`config.mk`:
```
export PLATFORM = ihp-sg13g2
export DESIGN_NAME = muldiv_seq_flat
export DESIGN_NICKNAME = d
export VERILOG_FILES = /design/src/rtl/muldiv_seq_if.sv /design/src/rtl/muldiv_seq.sv /design/src/flat_wrapper.sv
export SDC_FILE = /design/constraint.sdc
export NUM_CORES = 1
export LEC_CHECK = 0
export ABC_CLOCK_PERIOD_IN_PS = 4250
export CORE_ASPECT_RATIO = 1.4
export CORE_MARGIN = 25
export CORE_UTILIZATION = 50
export CTS_CLUSTER_DIAMETER = 80
export DETAILED_ROUTE_END_ITERATION = 7
export DONT_BUFFER_PORTS = 1
export PLACE_DENSITY = 0.66
export SLEW_MARGIN = 40
export SYNTH_ARGS = -nofsm -noshare
export SYNTH_HDL_FRONTEND = slang
export SYNTH_SLANG_ARGS = --single-unit
```
`constraint.sdc`:
```
create_clock -name clk -period 4.25 [get_ports clk]
set_input_delay 0.6375 -clock clk [delete_from_list [all_inputs] [get_ports clk]]
set_output_delay 0.6375 -clock clk [all_outputs]
set_load 0.02 [all_outputs]
```
`src/rtl/muldiv_seq_if.sv`:
```
`default_nettype none
// ============================================================================
//  Module      : muldiv_seq_if
//  Description : Request/result bundle for the sequential multiply/divide unit.
//                The master issues operations; the slave (muldiv_seq) returns
//                status and results.
//  Revision    : 1.0  initial release
// ============================================================================
interface muldiv_seq_if #(
  parameter int WIDTH = 32
);
  logic             start;
  logic [1:0]       op;
  logic [WIDTH-1:0] opA;
  logic [WIDTH-1:0] opB;
  logic             busy;
  logic             done;
  logic [WIDTH-1:0] productHI;
  logic [WIDTH-1:0] productLO;
  logic             div_by_zero;

  modport master (
    output start, op, opA, opB,
    input  busy, done, productHI, productLO, div_by_zero
  );

  modport slave (
    input  start, op, opA, opB,
    output busy, done, productHI, productLO, div_by_zero
  );
endinterface
`default_nettype wire

```
`src/rtl/muldiv_seq.sv`:
```
`default_nettype none
// ============================================================================
//  Module      : muldiv_seq
//  Description : Iterative multiply/divide unit. One shift-add (multiply) or
//                restoring-subtract (divide) step per cycle on operand
//                magnitudes, followed by a sign-fix cycle. Signed and
//                unsigned variants of both operations; divide-by-zero is
//                short-circuited.
//  Revision    : 1.0  initial release
// ============================================================================
module muldiv_seq #(
  parameter int WIDTH = 32
) (
  input  logic        clk,
  input  logic        reset,
  muldiv_seq_if.slave io_bus
);

  localparam int                 c_cnt_w   = $clog2(WIDTH + 1);
  localparam logic [c_cnt_w-1:0] c_cnt_one = c_cnt_w'(1);
  localparam logic [c_cnt_w-1:0] c_cnt_max = c_cnt_w'(WIDTH);

  typedef enum logic [1:0] {
    S_IDLE = 2'd0,
    S_CALC = 2'd1,
    S_FIX  = 2'd2,
    S_DONE = 2'd3
  } state_t;

  state_t               r_state;
  logic [c_cnt_w-1:0]   r_count;
  logic                 r_is_div;
  logic                 r_neg_lo;    // product sign (mult) or quotient sign (div)
  logic                 r_neg_hi;    // remainder sign (div only)
  logic                 r_dbz_pend;
  logic [WIDTH-1:0]     r_hi;        // running upper half / partial remainder
  logic [WIDTH-1:0]     r_lo;        // multiplier bits / dividend-quotient bits
  logic [WIDTH-1:0]     r_b;         // multiplicand or divisor magnitude
  logic                 r_busy;
  logic                 r_done;
  logic                 r_dbz;
  logic [WIDTH-1:0]     r_prod_hi;
  logic [WIDTH-1:0]     r_prod_lo;

  logic                 w_a_neg;
  logic                 w_b_neg;
  logic [WIDTH-1:0]     w_a_mag;
  logic [WIDTH-1:0]     w_b_mag;
  logic                 w_dbz;
  logic [WIDTH:0]       w_sum;
  logic [WIDTH:0]       w_rem_sh;
  logic                 w_fits;
  logic [WIDTH-1:0]     w_diff;
  logic [2*WIDTH-1:0]   w_prod;
  logic [2*WIDTH-1:0]   w_prod_neg;

  // Operand magnitudes; op[0] selects signed interpretation.
  assign w_a_neg = io_bus.op[0] & io_bus.opA[WIDTH-1];
  assign w_b_neg = io_bus.op[0] & io_bus.opB[WIDTH-1];
  assign w_a_mag = w_a_neg ? -io_bus.opA : io_bus.opA;
  assign w_b_mag = w_b_neg ? -io_bus.opB : io_bus.opB;
  assign w_dbz   = io_bus.op[1] && (io_bus.opB == '0);

  // Shift-add step: conditionally add the multiplicand into the upper half,
  // then shift the whole accumulator right with the carry.
  assign w_sum = {1'b0, r_hi} + (r_lo[0] ? {1'b0, r_b} : '0);

  // Restoring-divide step. The remainder is always below the divisor, so the
  // difference fits in WIDTH bits whenever the trial subtraction succeeds.
  assign w_rem_sh = {r_hi, r_lo[WIDTH-1]};
  assign w_fits   = (w_rem_sh >= {1'b0, r_b});
  assign w_diff   = w_rem_sh[WIDTH-1:0] - r_b;

  assign w_prod     = {r_hi, r_lo};
  assign w_prod_neg = -w_prod;

  assign io_bus.busy        = r_busy;
  assign io_bus.done        = r_done;
  assign io_bus.productHI   = r_prod_hi;
  assign io_bus.productLO   = r_prod_lo;
  assign io_bus.div_by_zero = r_dbz;

  // Control FSM and datapath; all outputs are registered.
  always_ff @(posedge clk) begin
    if (reset) begin
      r_state    <= S_IDLE;
      r_count    <= '0;
      r_is_div   <= 1'b0;
      r_neg_lo   <= 1'b0;
      r_neg_hi   <= 1'b0;
      r_dbz_pend <= 1'b0;
      r_hi       <= '0;
      r_lo       <= '0;
      r_b        <= '0;
      r_busy     <= 1'b0;
      r_done     <= 1'b0;
      r_dbz      <= 1'b0;
      r_prod_hi  <= '0;
      r_prod_lo  <= '0;
    end else begin
      case (r_state)
        S_IDLE: begin
          r_done <= 1'b0;
          r_dbz  <= 1'b0;
          if (io_bus.start) begin
            r_is_div <= io_bus.op[1];
            r_busy   <= 1'b1;
            r_state  <= S_CALC;
            if (w_dbz) begin
              // No iterations: FIX copies these straight to the outputs.
              r_hi       <= io_bus.opA;
              r_lo       <= '1;
              r_b        <= '0;
              r_neg_lo   <= 1'b0;
              r_neg_hi   <= 1'b0;
              r_dbz_pend <= 1'b1;
              r_count    <= '0;
            end else begin
              r_hi       <= '0;
              r_lo       <= w_a_mag;
              r_b        <= w_b_mag;
              r_neg_lo   <= w_a_neg ^ w_b_neg;
              r_neg_hi   <= io_bus.op[1] & w_a_neg;
              r_dbz_pend <= 1'b0;
              r_count    <= c_cnt_max;
            end
          end
        end

        S_CALC: begin
          if (r_count != '0) begin
            r_count <= r_count - c_cnt_one;
            if (r_is_div) begin
              r_hi <= w_fits ? w_diff : w_rem_sh[WIDTH-1:0];
              r_lo <= {r_lo[WIDTH-2:0], w_fits};
            end else begin
              r_hi <= w_sum[WIDTH:1];
              r_lo <= {w_sum[0], r_lo[WIDTH-1:1]};
            end
          end else begin
            r_state <= S_FIX;
          end
        end

        S_FIX: begin
          if (r_is_div) begin
            r_prod_hi <= r_neg_hi ? -r_hi : r_hi;
            r_prod_lo <= r_neg_lo ? -r_lo : r_lo;
          end else begin
            {r_prod_hi, r_prod_lo} <= r_neg_lo ? w_prod_neg : w_prod;
          end
          r_busy  <= 1'b0;
          r_done  <= 1'b1;
          r_dbz   <= r_dbz_pend;
          r_state <= S_DONE;
        end

        S_DONE: begin
          r_done  <= 1'b0;
          r_dbz   <= 1'b0;
          r_state <= S_IDLE;
        end

        default: begin
          r_state <= S_IDLE;
        end
      endcase
    end
  end

endmodule
`default_nettype wire

```
`src/flat_wrapper.sv`:
```
// flat-port wrapper written by rule: the top's interface ports become plain ports
module muldiv_seq_flat 
#(
  parameter int WIDTH = 32
)
  (clk, reset, io_bus_start, io_bus_op, io_bus_opA, io_bus_opB, io_bus_busy, io_bus_done, io_bus_productHI, io_bus_productLO, io_bus_div_by_zero);
  muldiv_seq_if #(.WIDTH(WIDTH)) io_bus_i ();
  input  logic clk;
  input  logic reset;
  input wire logic [$bits(io_bus_i.start)-1:0] io_bus_start;
  input wire logic [$bits(io_bus_i.op)-1:0] io_bus_op;
  input wire logic [$bits(io_bus_i.opA)-1:0] io_bus_opA;
  input wire logic [$bits(io_bus_i.opB)-1:0] io_bus_opB;
  output wire logic [$bits(io_bus_i.busy)-1:0] io_bus_busy;
  output wire logic [$bits(io_bus_i.done)-1:0] io_bus_done;
  output wire logic [$bits(io_bus_i.productHI)-1:0] io_bus_productHI;
  output wire logic [$bits(io_bus_i.productLO)-1:0] io_bus_productLO;
  output wire logic [$bits(io_bus_i.div_by_zero)-1:0] io_bus_div_by_zero;
  assign io_bus_i.start = io_bus_start;
  assign io_bus_i.op = io_bus_op;
  assign io_bus_i.opA = io_bus_opA;
  assign io_bus_i.opB = io_bus_opB;
  assign io_bus_busy = io_bus_i.busy;
  assign io_bus_done = io_bus_i.done;
  assign io_bus_productHI = io_bus_i.productHI;
  assign io_bus_productLO = io_bus_i.productLO;
  assign io_bus_div_by_zero = io_bus_i.div_by_zero;
  muldiv_seq #(.WIDTH(WIDTH)) u_core (.clk(clk), .reset(reset), .io_bus(io_bus_i));
endmodule
```
==> results.md, run 1 <==
- Worst hold-check path type: reg -> reg
- R2R Path Start: u_core.r_lo[31]$_SDFFE_PP0P_
- Syn. warnings: 1
- CP max stage delay: 0.36 ns
- Sequential fraction of the synthesis area: 29.8%
- I/O pin cnt: 136
- Clock sink total: 175
- Fin. Hold Viols: 0
- Initial antenna violation count: 0
- Status: finished, violations left
- Fin crit period: 3.03 ns
- # rows: 74
- Cts bufs inserted: 49
- Final Skew: between 0.005 and 0.006 ns
- Cell Area, Synth: 28,700 um2
- WHS Path Cells: 2
- I/O Buffers: 0
- Reg2reg end: u_core.r_hi[8]$_SDFFE_PP0P_
- Hold Buf Count CTS: 0
- Worst R2R Setup Slack: 1.22 ns
- Critical path, cell by cell: nor2b_1 -> a21oi_1 -> a221oi_1 -> nand2b_1 -> a21o_1 -> a21oi_1 -> nor3_1 -> o21ai_1 -> buf_1 -> buf_1 -> buf_1 -> nand3_1 -> xnor2_1 -> nand2_1 -> a221oi_1
- First-pass GRT wire length: 105,000 um
- GP Congestion: roughly 0.51
- Slew Viols, Final: 0
- CP endpoint: u_core.r_hi[8]$_SDFFE_PP0P_
- Crit. End Element: flip-flop
- Max cap viols: 0
- Die Span Y: 334 um
- Gr usage total: roughly 11%
- DP HPWL: 57,100 um
- Req. time, crit path: 4.40 ns
- Vias in the first global route: 14,600
- Crit path kind: reg -> reg
- Die Area: 84,300 um2
- Crit path top cell by count: buf_1
- H-tree levels: 5
- Filler instances: 3,322
- Max FO, Critical Path: 8
- Final ANT Viol Nets: 0
- Max-fanout violation count: 1
- Number of antenna diodes: 0
- Fin crit share: 71.3%
- Crit path DAT: about 3.2 ns
- Fmax: ~0.33 GHz
- Worst R2R Path Depth: 15
- Post-synth top flop: dfrbpq_1
- Worst skew pair latency: 0.30 ns
- Synth area leader: dfrbpq_1
- CTS tree: built
- DR vias: 15,900
- #FFs+latches synth: between 150 and 200
- Area contributors post-synth: dfrbpq_1 (30%), xnor2_1 (8.9%), o21ai_1 (7.1%), nor2_1 (7.0%), buf_1 (6.5%)
- Clock slew at reported path FFs: about 0.020 ns
- Core area: about 57,000 um2
- Post-Route WL: around 70,000 um
- Drt initial violations: 1,333
- Tapcell count: 0
- Pwr/cell area: 217 nW/um2
- Yosys top cell area share: between 20% and 30%
- Clk Tree Root Cell: buf_16
- Syn Inst Count: 2,301
- Launch point of the critical path: u_core.r_lo[31]$_SDFFE_PP0P_
- Max Buffers Root-to-Sink: 3
- Layout Nets: between 2,000 and 2,500
- Leakage: 1.70 uW
- Area Overhead vs Synth: 8.90%
- Count of final setup violators: 0
- Drt pass-1 iters: 5
- Residual DRC: 0
- Gr ovfl total: 0
- Failing checks: fanout limit
- Die width: 253 um
- Largest net degree at the start of global routing: between 100 and 150
- Worst Hold Slack: 0.316 ns
- Slew HR: between 70 and 80%
- Critical Path Source Type: flip-flop
- RSZ-0062 raised after global routing: false
- Bufs and invs on worst path: 3
- Worst Tran Pin Value: 0.692 ns
- Synthesized area per cell: 12.5 um2
- Worst IR Drop VDD: 7.89 mV
- Average routed wire per standard cell: between 20 and 30 um
- Critical-path top delay cell: a21oi_1
- Setup TNS: 0 ns
- Critical path depth: 15
- CP top delay family: compound AO/OA/AOI/OAI gates
- Vias per cell: 6.57
- Initial Utilization: 50.8%
- Share of cells above drive strength 1: between 2 and 2.5%
- Post-CTS sizing: 0
- Setup Fix Bufs, Post-CTS: 0
- Synth unique cells: 34
[metal layers]
layer	vias up	track usage, %	routed length (um)
Metal1	7929	-	-
Metal2	7354	27.7	36000
Metal3	625	15.8	29700
Metal4	8	0.798	4870
Metal5	-	0	83
[final cells by class]
class	count	area, um2	share of cell area (%)
clock inverter	15	81.6	0.261
sequential	175	8570	27.4
multi-input combinational	1734	17300	55.3
timing repair buffer	195	1420	4.53
inverter	78	425	1.36
clock buffer	49	2220	7.10
tie	175	1270	4.06
[worst min-delay path, stage by stage (launching register included)]
cell,delay [ns]
dfrbpq_1,0.17
nor2_1,0.06
nor3_1,0.04
[kinds of logic after synthesis]
kind of cell           Yosys count  synth area share (%)
AO/OA/AOI/OAI                  552                  19.7
XOR/XNOR                       235                  11.9
buffers and inverters          391                  9.92
flip-flops                     175                  29.8
multiplexers                    12                 0.758
other                            1                0.0253
AND/OR/NAND/NOR                935                  27.9
[layout by cell type, fill, tap and decap left out, types with 2 or more instances in the layout]
cell	synthesis	layout
a21oi_1	173	173
o21ai_1	226	226
tiehi	1	175
and3_1	9	9
buf_2	46	2
nand3_1	68	68
nor3_2	2	2
or3_1	17	17
nor4_1	24	24
or4_1	9	9
nor3_1	92	92
nand2b_1	69	69
and4_1	9	9
mux2_1	12	12
nor2b_1	48	48
buf_1	257	193
nor4_2	4	4
nor2_1	279	279
inv_1	78	93
nand2_1	190	190
nand4_1	29	29
a21o_1	33	33
xor2_1	58	58
and2_1	46	46
dfrbpq_1	175	175
xnor2_1	177	177
a221oi_1	83	83
or2_1	28	28
buf_16	0	49
a22oi_1	36	36
nand3b_1	10	10
[power by group]
part | internal [uW] | switching (uW)
clock | 1680 | 656
sequential | 2480 | 185
combinational | 667 | 1110
[synth_stat cells, types with 2 or more instances]
cell type and count:
nor2_1 279, buf_1 257, o21ai_1 226, nand2_1 190, xnor2_1 177, dfrbpq_1 175
a21oi_1 173, nor3_1 92, a221oi_1 83, inv_1 78, nand2b_1 69, nand3_1 68
xor2_1 58, nor2b_1 48, and2_1 46, buf_2 46, a22oi_1 36, a21o_1 33
nand4_1 29, or2_1 28, nor4_1 24, or3_1 17, mux2_1 12, buf_4 10
nand3b_1 10, and3_1 9, and4_1 9, or4_1 9, nor4_2 4, nor3_2 2
[sequential cells by signal, indices dropped and copies added (netlist names)]
signal,cells
u_core.r_count,6
u_core.io_bus.div_by_zero,1
u_core.r_b,32
u_core.r_hi,32
u_core.r_state,2
u_core.r_neg_lo,1
u_core.r_lo,32
u_core.io_bus.productHI,32
u_core.r_neg_hi,1
u_core.r_is_div,1
u_core.io_bus.productLO,32
u_core.io_bus.busy,1
u_core.r_dbz_pend,1
u_core.io_bus.done,1
[worst min-delay path by stage]
stage	start	slack [ns]	to
final	u_core.r_b[2]$_SDFFE_PP0P_	0.32	u_core.r_b[2]$_SDFFE_PP0P_
after detailed placement	u_core.r_lo[6]$_SDFFE_PP0P_	0.31	u_core.r_lo[6]$_SDFFE_PP0P_
after global placement	u_core.r_count[1]$_SDFFE_PP0P_	0.29	u_core.r_count[1]$_SDFFE_PP0P_
after CTS	u_core.r_lo[6]$_SDFFE_PP0P_	0.32	u_core.r_lo[6]$_SDFFE_PP0P_
after global routing	u_core.r_b[2]$_SDFFE_PP0P_	0.34	u_core.r_b[2]$_SDFFE_PP0P_
after floorplan	u_core.r_count[1]$_SDFFE_PP0P_	0.28	u_core.r_count[1]$_SDFFE_PP0P_
[stage by stage]
| stage | cells | total power, uW | setup slack [ns] | utilization [%] | area (um2) |
|---|---|---|---|---|---|
| 6_report | 2421 | 6780 | 1.22 | 55.4 | 31300 |
| 5_1_grt | 2421 | 7080 | 0.988 | 55.4 | 31300 |
| 4_1_cts | 2421 | 6770 | 1.23 | 55.4 | 31300 |
| 3_5_place_dp | 2357 | 4420 | 0.982 | 51.3 | 29000 |
| 3_3_place_gp | 2357 | 4400 | 1.04 | 51.3 | 29000 |
| 2_1_floorplan | 2475 | 4040 | 1.54 | - | 30000 |
Power figures use the tool's default switching activity.
==> run 2, diff against run 1 <==
--- a/config.mk
+++ b/config.mk
@@ -5,14 +5,15 @@
 export SDC_FILE = /design/constraint.sdc
 export NUM_CORES = 1
 export LEC_CHECK = 0
-export ABC_CLOCK_PERIOD_IN_PS = 4250
+export ABC_AREA = 1
+export ABC_CLOCK_PERIOD_IN_PS = 2580
 export CORE_ASPECT_RATIO = 1.4
 export CORE_MARGIN = 25
 export CORE_UTILIZATION = 50
 export CTS_CLUSTER_DIAMETER = 80
 export DETAILED_ROUTE_END_ITERATION = 7
 export DONT_BUFFER_PORTS = 1
-export PLACE_DENSITY = 0.66
+export PLACE_DENSITY = 0.69
 export SLEW_MARGIN = 40
 export SYNTH_ARGS = -nofsm -noshare
 export SYNTH_HDL_FRONTEND = slang
==> constraint.sdc (replaced) <==
create_clock -name clk -period 2.58 [get_ports clk]
set_input_delay 0.387 -clock clk [delete_from_list [all_inputs] [get_ports clk]]
set_output_delay 0.387 -clock clk [all_outputs]
set_load 0.02 [all_outputs]
==> run 2 against run 1 <==
Effect of this change:
- the flow finishes with violations (fanout limit, setup timing)
- clock skew increased by 0.017 ns
- first-iteration DRC count increased by 8.0%
- synthesized cell count decreased by 8.3%
- critical path depth increased by 35
- via count increased by 10%
- worst hold slack got worse by 0.26 ns
- die area decreased by 4.9%
- critical path type unchanged
- critical endpoint is now u_core.r_hi[11]$_SDFFE_PP0P_
==> results.md, run 2 <==
- Status: finished, violations left
- Failing checks: fanout limit, setup timing
- Vias in the first global route: 16,900 (+16%)
- Fin crit share: 148% (+77 points)
- Leakage: 1.37 uW (-19%)
- Clock sink total: 175 (unchanged)
- Area Overhead vs Synth: 28.0%
- Synth area leader: dfrbpq_1
- I/O Buffers: 0 (unchanged)
- Filler instances: 2,787 (-16%)
- Most common cell after layout, fill and taps aside: buf_1
- Routed wl Metal4: 8060 um (+65%)
- GP Congestion: 0.586 (+14%)
- Share of cells above drive strength 1: 11.4% (+8.9 points)
- Initial antenna violation count: 0 (unchanged)
- DP HPWL: 53,900 um (-5.7%)
- Crit path DAT: 4.08 ns (+0.90 ns)
- Post-Route WL: 75,000 um (+6.1%)
- Clock slew at reported path FFs: 0.03 ns (about the same)
- Max-fanout violation count: 1 (unchanged)
- Worst R2R Path Depth: 50 (+35)
- Synthesized area per cell: 12.8 um2 (+2.5%)
- Worst Hold Slack: 0.0532 ns (-0.263 ns)
- Pwr/cell area: 441 nW/um2 (+100%)
- Gate power share: 48.9% (+23 points)
- Max cap viols: 0 (unchanged)
- Multi-input logic area: 15,100 um2 (-13%)
- Worst R2R Setup Slack: -1.25 ns (-2.47 ns)
- Residual DRC: 0 (unchanged)
- Die Area: 80,200 um2 (-4.9%)
- Vias per cell: 5.84 (-11%)
- Drt initial violations: 1,439 (+8.0%)
- Crit path kind: reg -> reg
- WL Metal3: 28,900 um (-2.5%)
- Worst skew pair latency: 0.40 ns (+0.10 ns)
- Fin. Hold Viols: 0 (unchanged)
- #FFs+latches synth: 175 (unchanged)
- Uppermost layer routed: Metal5
- Most frequent cells in the layout: buf_1 (775), nand2_1 (282), a21oi_1 (259), o21ai_1 (249), tiehi (175)
- Core area: 53,300 um2 (-5.7%)
- Hold Buf Count CTS: 0 (unchanged)
- First-pass GRT wire length: 116,000 um (+10%)
- Register area: 8590 um2 (+0.17%)
- Hold EP: u_core.r_count[5]$_SDFFE_PP0P_
- Cell Area, Synth: 27,000 um2 (-5.9%)
- R2R Path Start: u_core.r_hi[0]$_SDFFE_PP0P_
- Post-synth top flop: dfrbpq_1
- Gr ovfl total: 0 (unchanged)
- Syn. warnings: 1 (unchanged)
- Die width: 247 um (-2.4%)
- Initial Utilization: 50.7% (-0.12 points)
- Worst hold-check path type: in -> reg
- Yosys top cell area share: 31.7% (+1.9 points)
- H-tree levels: 5 (unchanged)
- Clk network pwr share: 18.5% (-16 points)
- Average routed wire per standard cell: 25.0 um (-14%)
- CTS tree: built
- Worst Tran Pin Value: 0.390 ns (-0.302 ns)
- Reg2reg end: u_core.r_hi[11]$_SDFFE_PP0P_
- Dpl ws: -1.09 ns (-2.07 ns)
- Synth unique cells: 39 (+15%)
- CP max stage delay: 0.20 ns (-0.16 ns)
- Tapcell count: 0 (unchanged)
- WHS Path Cells: 1 (-1)
- Fmax: 0.261 GHz (-21%)
- Cts bufs inserted: 49 (unchanged)
- # rows: 72 (-2.7%)
- Fin crit period: 3.83 ns (+0.795 ns)
- RSZ-0062 raised after global routing: true
- Layout Nets: 3,055 (+23%)
- Slew HR: 84.4% (+12 points)
- Max FO, Critical Path: 4 (-4)
- Slew Viols, Final: 0 (unchanged)
- Sequential fraction of the synthesis area: 31.7% (+1.9 points)
- Count leader, synth: nand2_1
- Die Span Y: 325 um (-2.6%)
- Gr usage total: 12.4% (+1.6 points)
- Area contributors post-synth: dfrbpq_1 (32%), a21oi_1 (10%), nand2_1 (9.5%), o21ai_1 (8.4%), buf_8 (7.0%)
- Final Skew: 0.0234 ns (+0.0174 ns)
- Syn Inst Count: 2,111 (-8.3%)
- Count of final setup violators: 112 (+112)
- DR vias: 17,500 (+10%)
- I/O pin cnt: 136 (unchanged)
- Critical Path Source Type: flip-flop
- Synth cell count leaders: nand2_1 (353), a21oi_1 (308), o21ai_1 (249)
- Setup slack after layout: -1.25 ns (-2.47 ns)
- Switching Fraction: 35.7% (+7.0 points)
- Critical-path top delay cell: dfrbpq_2
- Drt pass-1 iters: 5 (unchanged)
- Worst IR Drop VDD: 9.44 mV (+20%)
- Largest net degree at the start of global routing: 49 (-57%)
- Seq pwr share: 32.6% (-6.8 points)
- Req. time, crit path: 2.84 ns (-1.56 ns)
- Crit path top cell by count: buf_1
- Crit. End Element: flip-flop
- Internal power: 9810 uW (+100%)
- Min-delay src: reset
- Number of antenna diodes: 0 (unchanged)
- WL Metal2: 37,900 um (+5.2%)
- NetSw: 5450 uW (+180%)
- Clk Tree Root Cell: buf_8
- Max Buffers Root-to-Sink: 3 (unchanged)
- Final ANT Viol Nets: 0 (unchanged)
==> run 2: cell count changes after synthesis, moves of 63 or more <==
cell and delta:
buf_1 -164, nand2_1 +163, a21oi_1 +135, nor2_1 -120, a221oi_1 -81, buf_8 +80, inv_1 +68, nand3_1 +63
==> run 2: logic make-up after synthesis <==
family / count (synthesis) / share of synthesized area, %
AO/OA/AOI/OAI: 579 / 19.7
flip-flops: 175 / 31.7
XOR/XNOR: 158 / 8.48
AND/OR/NAND/NOR: 835 / 25.5
buffers and inverters: 363 / 14.6
other: 1 / 0.0268
==> run 2: critical path, delay by kind of cell (launching register included) <==
kind                   cells  cell delay [ns]
buffers and inverters     30             1.99
AOI/OAI and AO/OA          4             0.21
and+or+nand+nor           16             1.27
DFF                        1             0.20
==> run 2: worst max-delay path by stage <==
| stage | cells after the start | from | endpoint | slack, ns |
|---|---|---|---|---|
| 2_1_floorplan | 37 | u_core.r_lo[1]$_SDFFE_PP0P_ | u_core.io_bus.productHI[19]$_SDFFE_PP0P_ | -0.74 |
| 3_3_place_gp | 35 | io_bus_opB[1] | u_core.r_hi[27]$_SDFFE_PP0P_ | -0.99 |
| 3_5_place_dp | 35 | io_bus_opB[1] | u_core.r_hi[23]$_SDFFE_PP0P_ | -1.09 |
| 4_1_cts | 37 | u_core.r_lo[2]$_SDFFE_PP0P_ | u_core.io_bus.productHI[31]$_SDFFE_PP0P_ | -0.90 |
| 5_1_grt | 50 | u_core.r_hi[0]$_SDFFE_PP0P_ | u_core.r_hi[11]$_SDFFE_PP0P_ | -1.54 |
| 6_report | 50 | u_core.r_hi[0]$_SDFFE_PP0P_ | u_core.r_hi[11]$_SDFFE_PP0P_ | -1.25 |
==> run 2: through the flow <==
step / utilization, % / area [um2] / cells / total power (uW) / setup TNS (ns)
2_1_floorplan: - / 28500 / 2285 / 8630 / -54.80
3_3_place_gp: 54.8 / 29200 / 2578 / 9660 / -84.20
3_5_place_dp: 54.8 / 29200 / 2578 / 9760 / -92.43
4_1_cts: 64.7 / 34500 / 3080 / 14500 / -64.18
5_1_grt: 64.9 / 34600 / 3000 / 16200 / -123.72
6_report: 64.9 / 34600 / 3000 / 15300 / -95.19
==> run 2: what timing repair did <==
item / 4_1_cts / 5_1_grt
pin swaps: 33 / 82
setup endpoints to repair: 103 / 118
gates resized for setup: 94 / 124
endpoints found under the hold margin: 0 / 0
setup buffers: 455 / 75
==> run 2: layer usage <==
| metal | vias up | GRT usage [%] |
|---|---|---|
| Metal4 | 18 | 1.99 |
| Metal1 | 8635 | - |
| Metal3 | 972 | 17.0 |
| Metal5 | - | 0 |
| Metal2 | 7903 | 32.4 |
==> run 2: cell type report <==
cell class	instances	area share, %
clock buffer	50	4.37
clock inverter	15	0.236
inverter	162	2.95
multi-input combinational	1572	43.7
sequential	175	24.8
tie	175	3.67
timing repair buffer	851	20.3
==> run 2: power by group through the flow <==
stage / sequential [uW] / combinational, uW / clock, uW
6_report: 4970 / 7460 / 2830
5_1_grt: 5030 / 8210 / 2980
4_1_cts: 4970 / 6730 / 2830
3_5_place_dp: 5000 / 4770 / 0
3_3_place_gp: 4980 / 4680 / 0
2_1_floorplan: 4760 / 3870 / 0
==> run 3, diff against run 2 <==
--- a/config.mk
+++ b/config.mk
@@ -7,13 +7,16 @@
 export LEC_CHECK = 0
 export ABC_AREA = 1
 export ABC_CLOCK_PERIOD_IN_PS = 2580
-export CORE_ASPECT_RATIO = 1.4
+export CELL_PAD_IN_SITES_DETAIL_PLACEMENT = 0
+export CELL_PAD_IN_SITES_GLOBAL_PLACEMENT = 1
+export CORE_ASPECT_RATIO = 1.5
 export CORE_MARGIN = 25
-export CORE_UTILIZATION = 50
+export CORE_UTILIZATION = 45
 export CTS_CLUSTER_DIAMETER = 80
 export DETAILED_ROUTE_END_ITERATION = 7
 export DONT_BUFFER_PORTS = 1
-export PLACE_DENSITY = 0.69
+export HOLD_SLACK_MARGIN = 0.06
+export PLACE_DENSITY_LB_ADDON = 0.1
 export SLEW_MARGIN = 40
 export SYNTH_ARGS = -nofsm -noshare
 export SYNTH_HDL_FRONTEND = slang
==> run 3 against run 2 <==
Effect of this change:
- the run still ends with fanout limit, setup timing unresolved
- register-to-register slack better by 0.14 ns
- flip-flop and latch count is the same
- utilization decreased by 6.9 points
- sequential power barely moved
- clock power increased by 36%
- power rose by 3.5%
==> results.md, run 3 (synthesis gave the netlist of run 2 again) <==
- Core area: 59,600 um2 (+12%)
- Worst R2R Setup Slack: -1.11 ns (+0.14 ns)
- I/O pin cnt: 136 (unchanged)
- Clk Tree Root Cell: buf_16
- Slew Viols, Final: 0 (unchanged)
- Worst R2R Path Depth: 37 (-26%)
- Fin crit share: 143% (-5.3 points)
- Drt initial violations: 938 (-35%)
- Vias per cell: 5.56 (-4.9%)
- Most frequent cells in the layout: buf_1 (623), nand2_1 (269), a21oi_1 (260), o21ai_1 (249), tiehi (175)
- Crit path kind: reg -> reg
- Area Overhead vs Synth: 27.9% (about the same)
- Residual DRC: 0 (unchanged)
- Seq pwr share: 31.5% (-1.1 points)
- Status: finished, violations left
- Critical-path top delay cell: dfrbpq_2
- Crit path DAT: 3.87 ns (-0.21 ns)
- Worst Hold Slack: 0.143 ns (+0.0899 ns)
- Layout Nets: 2,909 (-4.8%)
- Clock slew at reported path FFs: 0.02 ns (about the same)
- R2R Path Start: u_core.r_lo[0]$_SDFFE_PP0P_
- GR peak layer: Metal2
- Final Skew: 0.00823 ns (-0.0152 ns)
- Most common cell after layout, fill and taps aside: buf_1
- H-tree levels: 5 (unchanged)
- Crit. End Element: flip-flop
- I/O Buffers: 0 (unchanged)
- Initial Utilization: 45.3% (-5.4 points)
- Clk network pwr share: 24.4% (+5.9 points)
- Slew HR: 74.2% (-10 points)
- Req. time, crit path: 2.76 ns (-0.08 ns)
- Die Span Y: 350 um (+7.7%)
- Tapcell count: 0 (unchanged)
- Placed Cells: 2,568 (-0.39%)
- Gr usage total: 10.8% (-1.6 points)
- Launch point of the critical path: u_core.r_lo[0]$_SDFFE_PP0P_
- Drt pass-1 iters: 5 (unchanged)
- Count of final setup violators: 112 (unchanged)
- Gr ovfl total: 0 (unchanged)
- Max FO, Critical Path: 5 (+1)
- Worst skew pair latency: 0.30 ns (-0.10 ns)
- CP max stage delay: 0.18 ns (-0.02 ns)
- Worst hold-check path type: in -> reg
- Gate power share: 44.0% (-4.9 points)
- Failing checks: fanout limit, setup timing
- Die Area: 87,600 um2 (+9.3%)
- Setup slack after layout: -1.11 ns (+0.137 ns)
- Max cap viols: 0 (unchanged)
- # rows: 79 (+9.7%)
- Worst Tran Pin Value: 0.646 ns (+0.256 ns)
- Share of cells above drive strength 1: 12.7% (+1.3 points)
- Fin. Hold Viols: 0 (unchanged)
- Cts bufs inserted: 49 (unchanged)
- DP HPWL: 54,900 um (+1.8%)
- Average routed wire per standard cell: 24.8 um (-0.61%)
- Leakage: 1.75 uW (+28%)
- CTS tree: built
- Switching Fraction: 33.3% (-2.4 points)
- CP endpoint: u_core.io_bus.productHI[31]$_SDFFE_PP0P_
- Dpl ws: -1.11 ns (-0.0140 ns)
- NetSw: 5260 uW (-3.5%)
- Crit path top cell by count: nor2_2
- Clock sink total: 175 (unchanged)
- Internal power: 10,500 uW (+7.5%)
- Worst IR Drop VDD: 8.84 mV (-6.4%)
- Pwr/cell area: 457 nW/um2 (+3.6%)
- Final Non-Filler Cells: 2,853 (-4.9%)
- Die width: 250 um (+1.5%)
- Initial antenna violation count: 0 (unchanged)
- GP Congestion: 0.507 (-13%)
- Reg2reg end: u_core.io_bus.productHI[31]$_SDFFE_PP0P_
- Final Power: 15,800 uW (+3.5%)
- DR vias: 15,900 (-9.6%)
- Max Buffers Root-to-Sink: 3 (unchanged)
- Fin crit period: 3.69 ns (-0.137 ns)
- Fmax: 0.271 GHz (+3.7%)
- Metal3 Use GR: 15.9% (-1.1 points)
- Largest net degree at the start of global routing: 49 (unchanged)
- GR Util Metal2: 27.5% (-4.9 points)
- Critical Path Source Type: flip-flop
- Number of antenna diodes: 0 (unchanged)
- RSZ-0062 raised after global routing: true
- Max-fanout violation count: 1 (unchanged)
- Post-Route WL: 70,900 um (-5.5%)
- Final ANT Viol Nets: 0 (unchanged)
- First-pass GRT wire length: 109,000 um (-6.4%)
- Vias in the first global route: 15,700 (-6.9%)
- Metal4 Use GR: 1.01% (-0.98 points)
==> run 3: critical path, delay by kind of cell, from the launching register on <==
kind / cells / cell delay (ns)
and+or+nand+nor: 24 / 2.40
AOI/OAI and AO/OA: 5 / 0.48
buffers and inverters: 7 / 0.40
DFF: 1 / 0.18
xor gates and xnor gates: 1 / 0.12
==> run 3: through the flow <==
step	utilization (%)	instance area [um2]	TNS [ns]
CTS	57.7	34400	-68.66
detailed placement	48.9	29200	-90.74
global placement	48.9	29200	-87.16
finish	58.0	34600	-83.65
floorplan	-	28500	-54.80
global route	58.0	34600	-117.87
==> run 3: metal layers <==
layer	routed length [um]	vias to the layer above
Metal5	66	-
Metal1	-	8326
Metal4	4350	8
Metal2	37300	7017
Metal3	29100	499
==> run 3: what timing repair did <==
action | 4_1_cts | 5_1_grt
setup endpoints to repair | 105 | 116
setup buffers | 302 | 55
resized for setup | 147 | 104
pin swaps | 61 | 74
hold buffers | 0 | 0
==> run 3: final cells by class <==
class | count | area (um2)
clock buffer | 49 | 2220
clock inverter | 15 | 81.6
fill | 3450 | 25000
inverter | 162 | 1010
multi-input combinational | 1572 | 15200
sequential | 175 | 8580
tie | 175 | 1270
timing repair buffer | 705 | 6240
==> run 3: worst min path at each step <==
stage                                         from                              end  slack [ns]  depth (start not counted)
finish                                       reset   u_core.r_count[5]$_SDFFE_PP0P_        0.14                          1
global route                                 reset  u_core.io_bus.busy$_SDFFE_PP0P_        0.12                          1
CTS                                          reset  u_core.io_bus.busy$_SDFFE_PP0P_        0.11                          1
detailed placement  u_core.r_count[4]$_SDFFE_PP0P_   u_core.r_count[4]$_SDFFE_PP0P_        0.28                          1
global placement    u_core.r_count[4]$_SDFFE_PP0P_   u_core.r_count[4]$_SDFFE_PP0P_        0.27                          1
floorplan           u_core.r_count[4]$_SDFFE_PP0P_   u_core.r_count[4]$_SDFFE_PP0P_        0.26                          1
==> run 3: power by group through the flow <==
stage	sequential [uW]	combinational (uW)	clock (uW)
after floorplan	4760	3870	0
after detailed placement	5010	4810	0
after CTS	4990	6490	3890
final	4980	6960	3860
after global routing	5050	7710	4010
after global placement	5000	4780	0
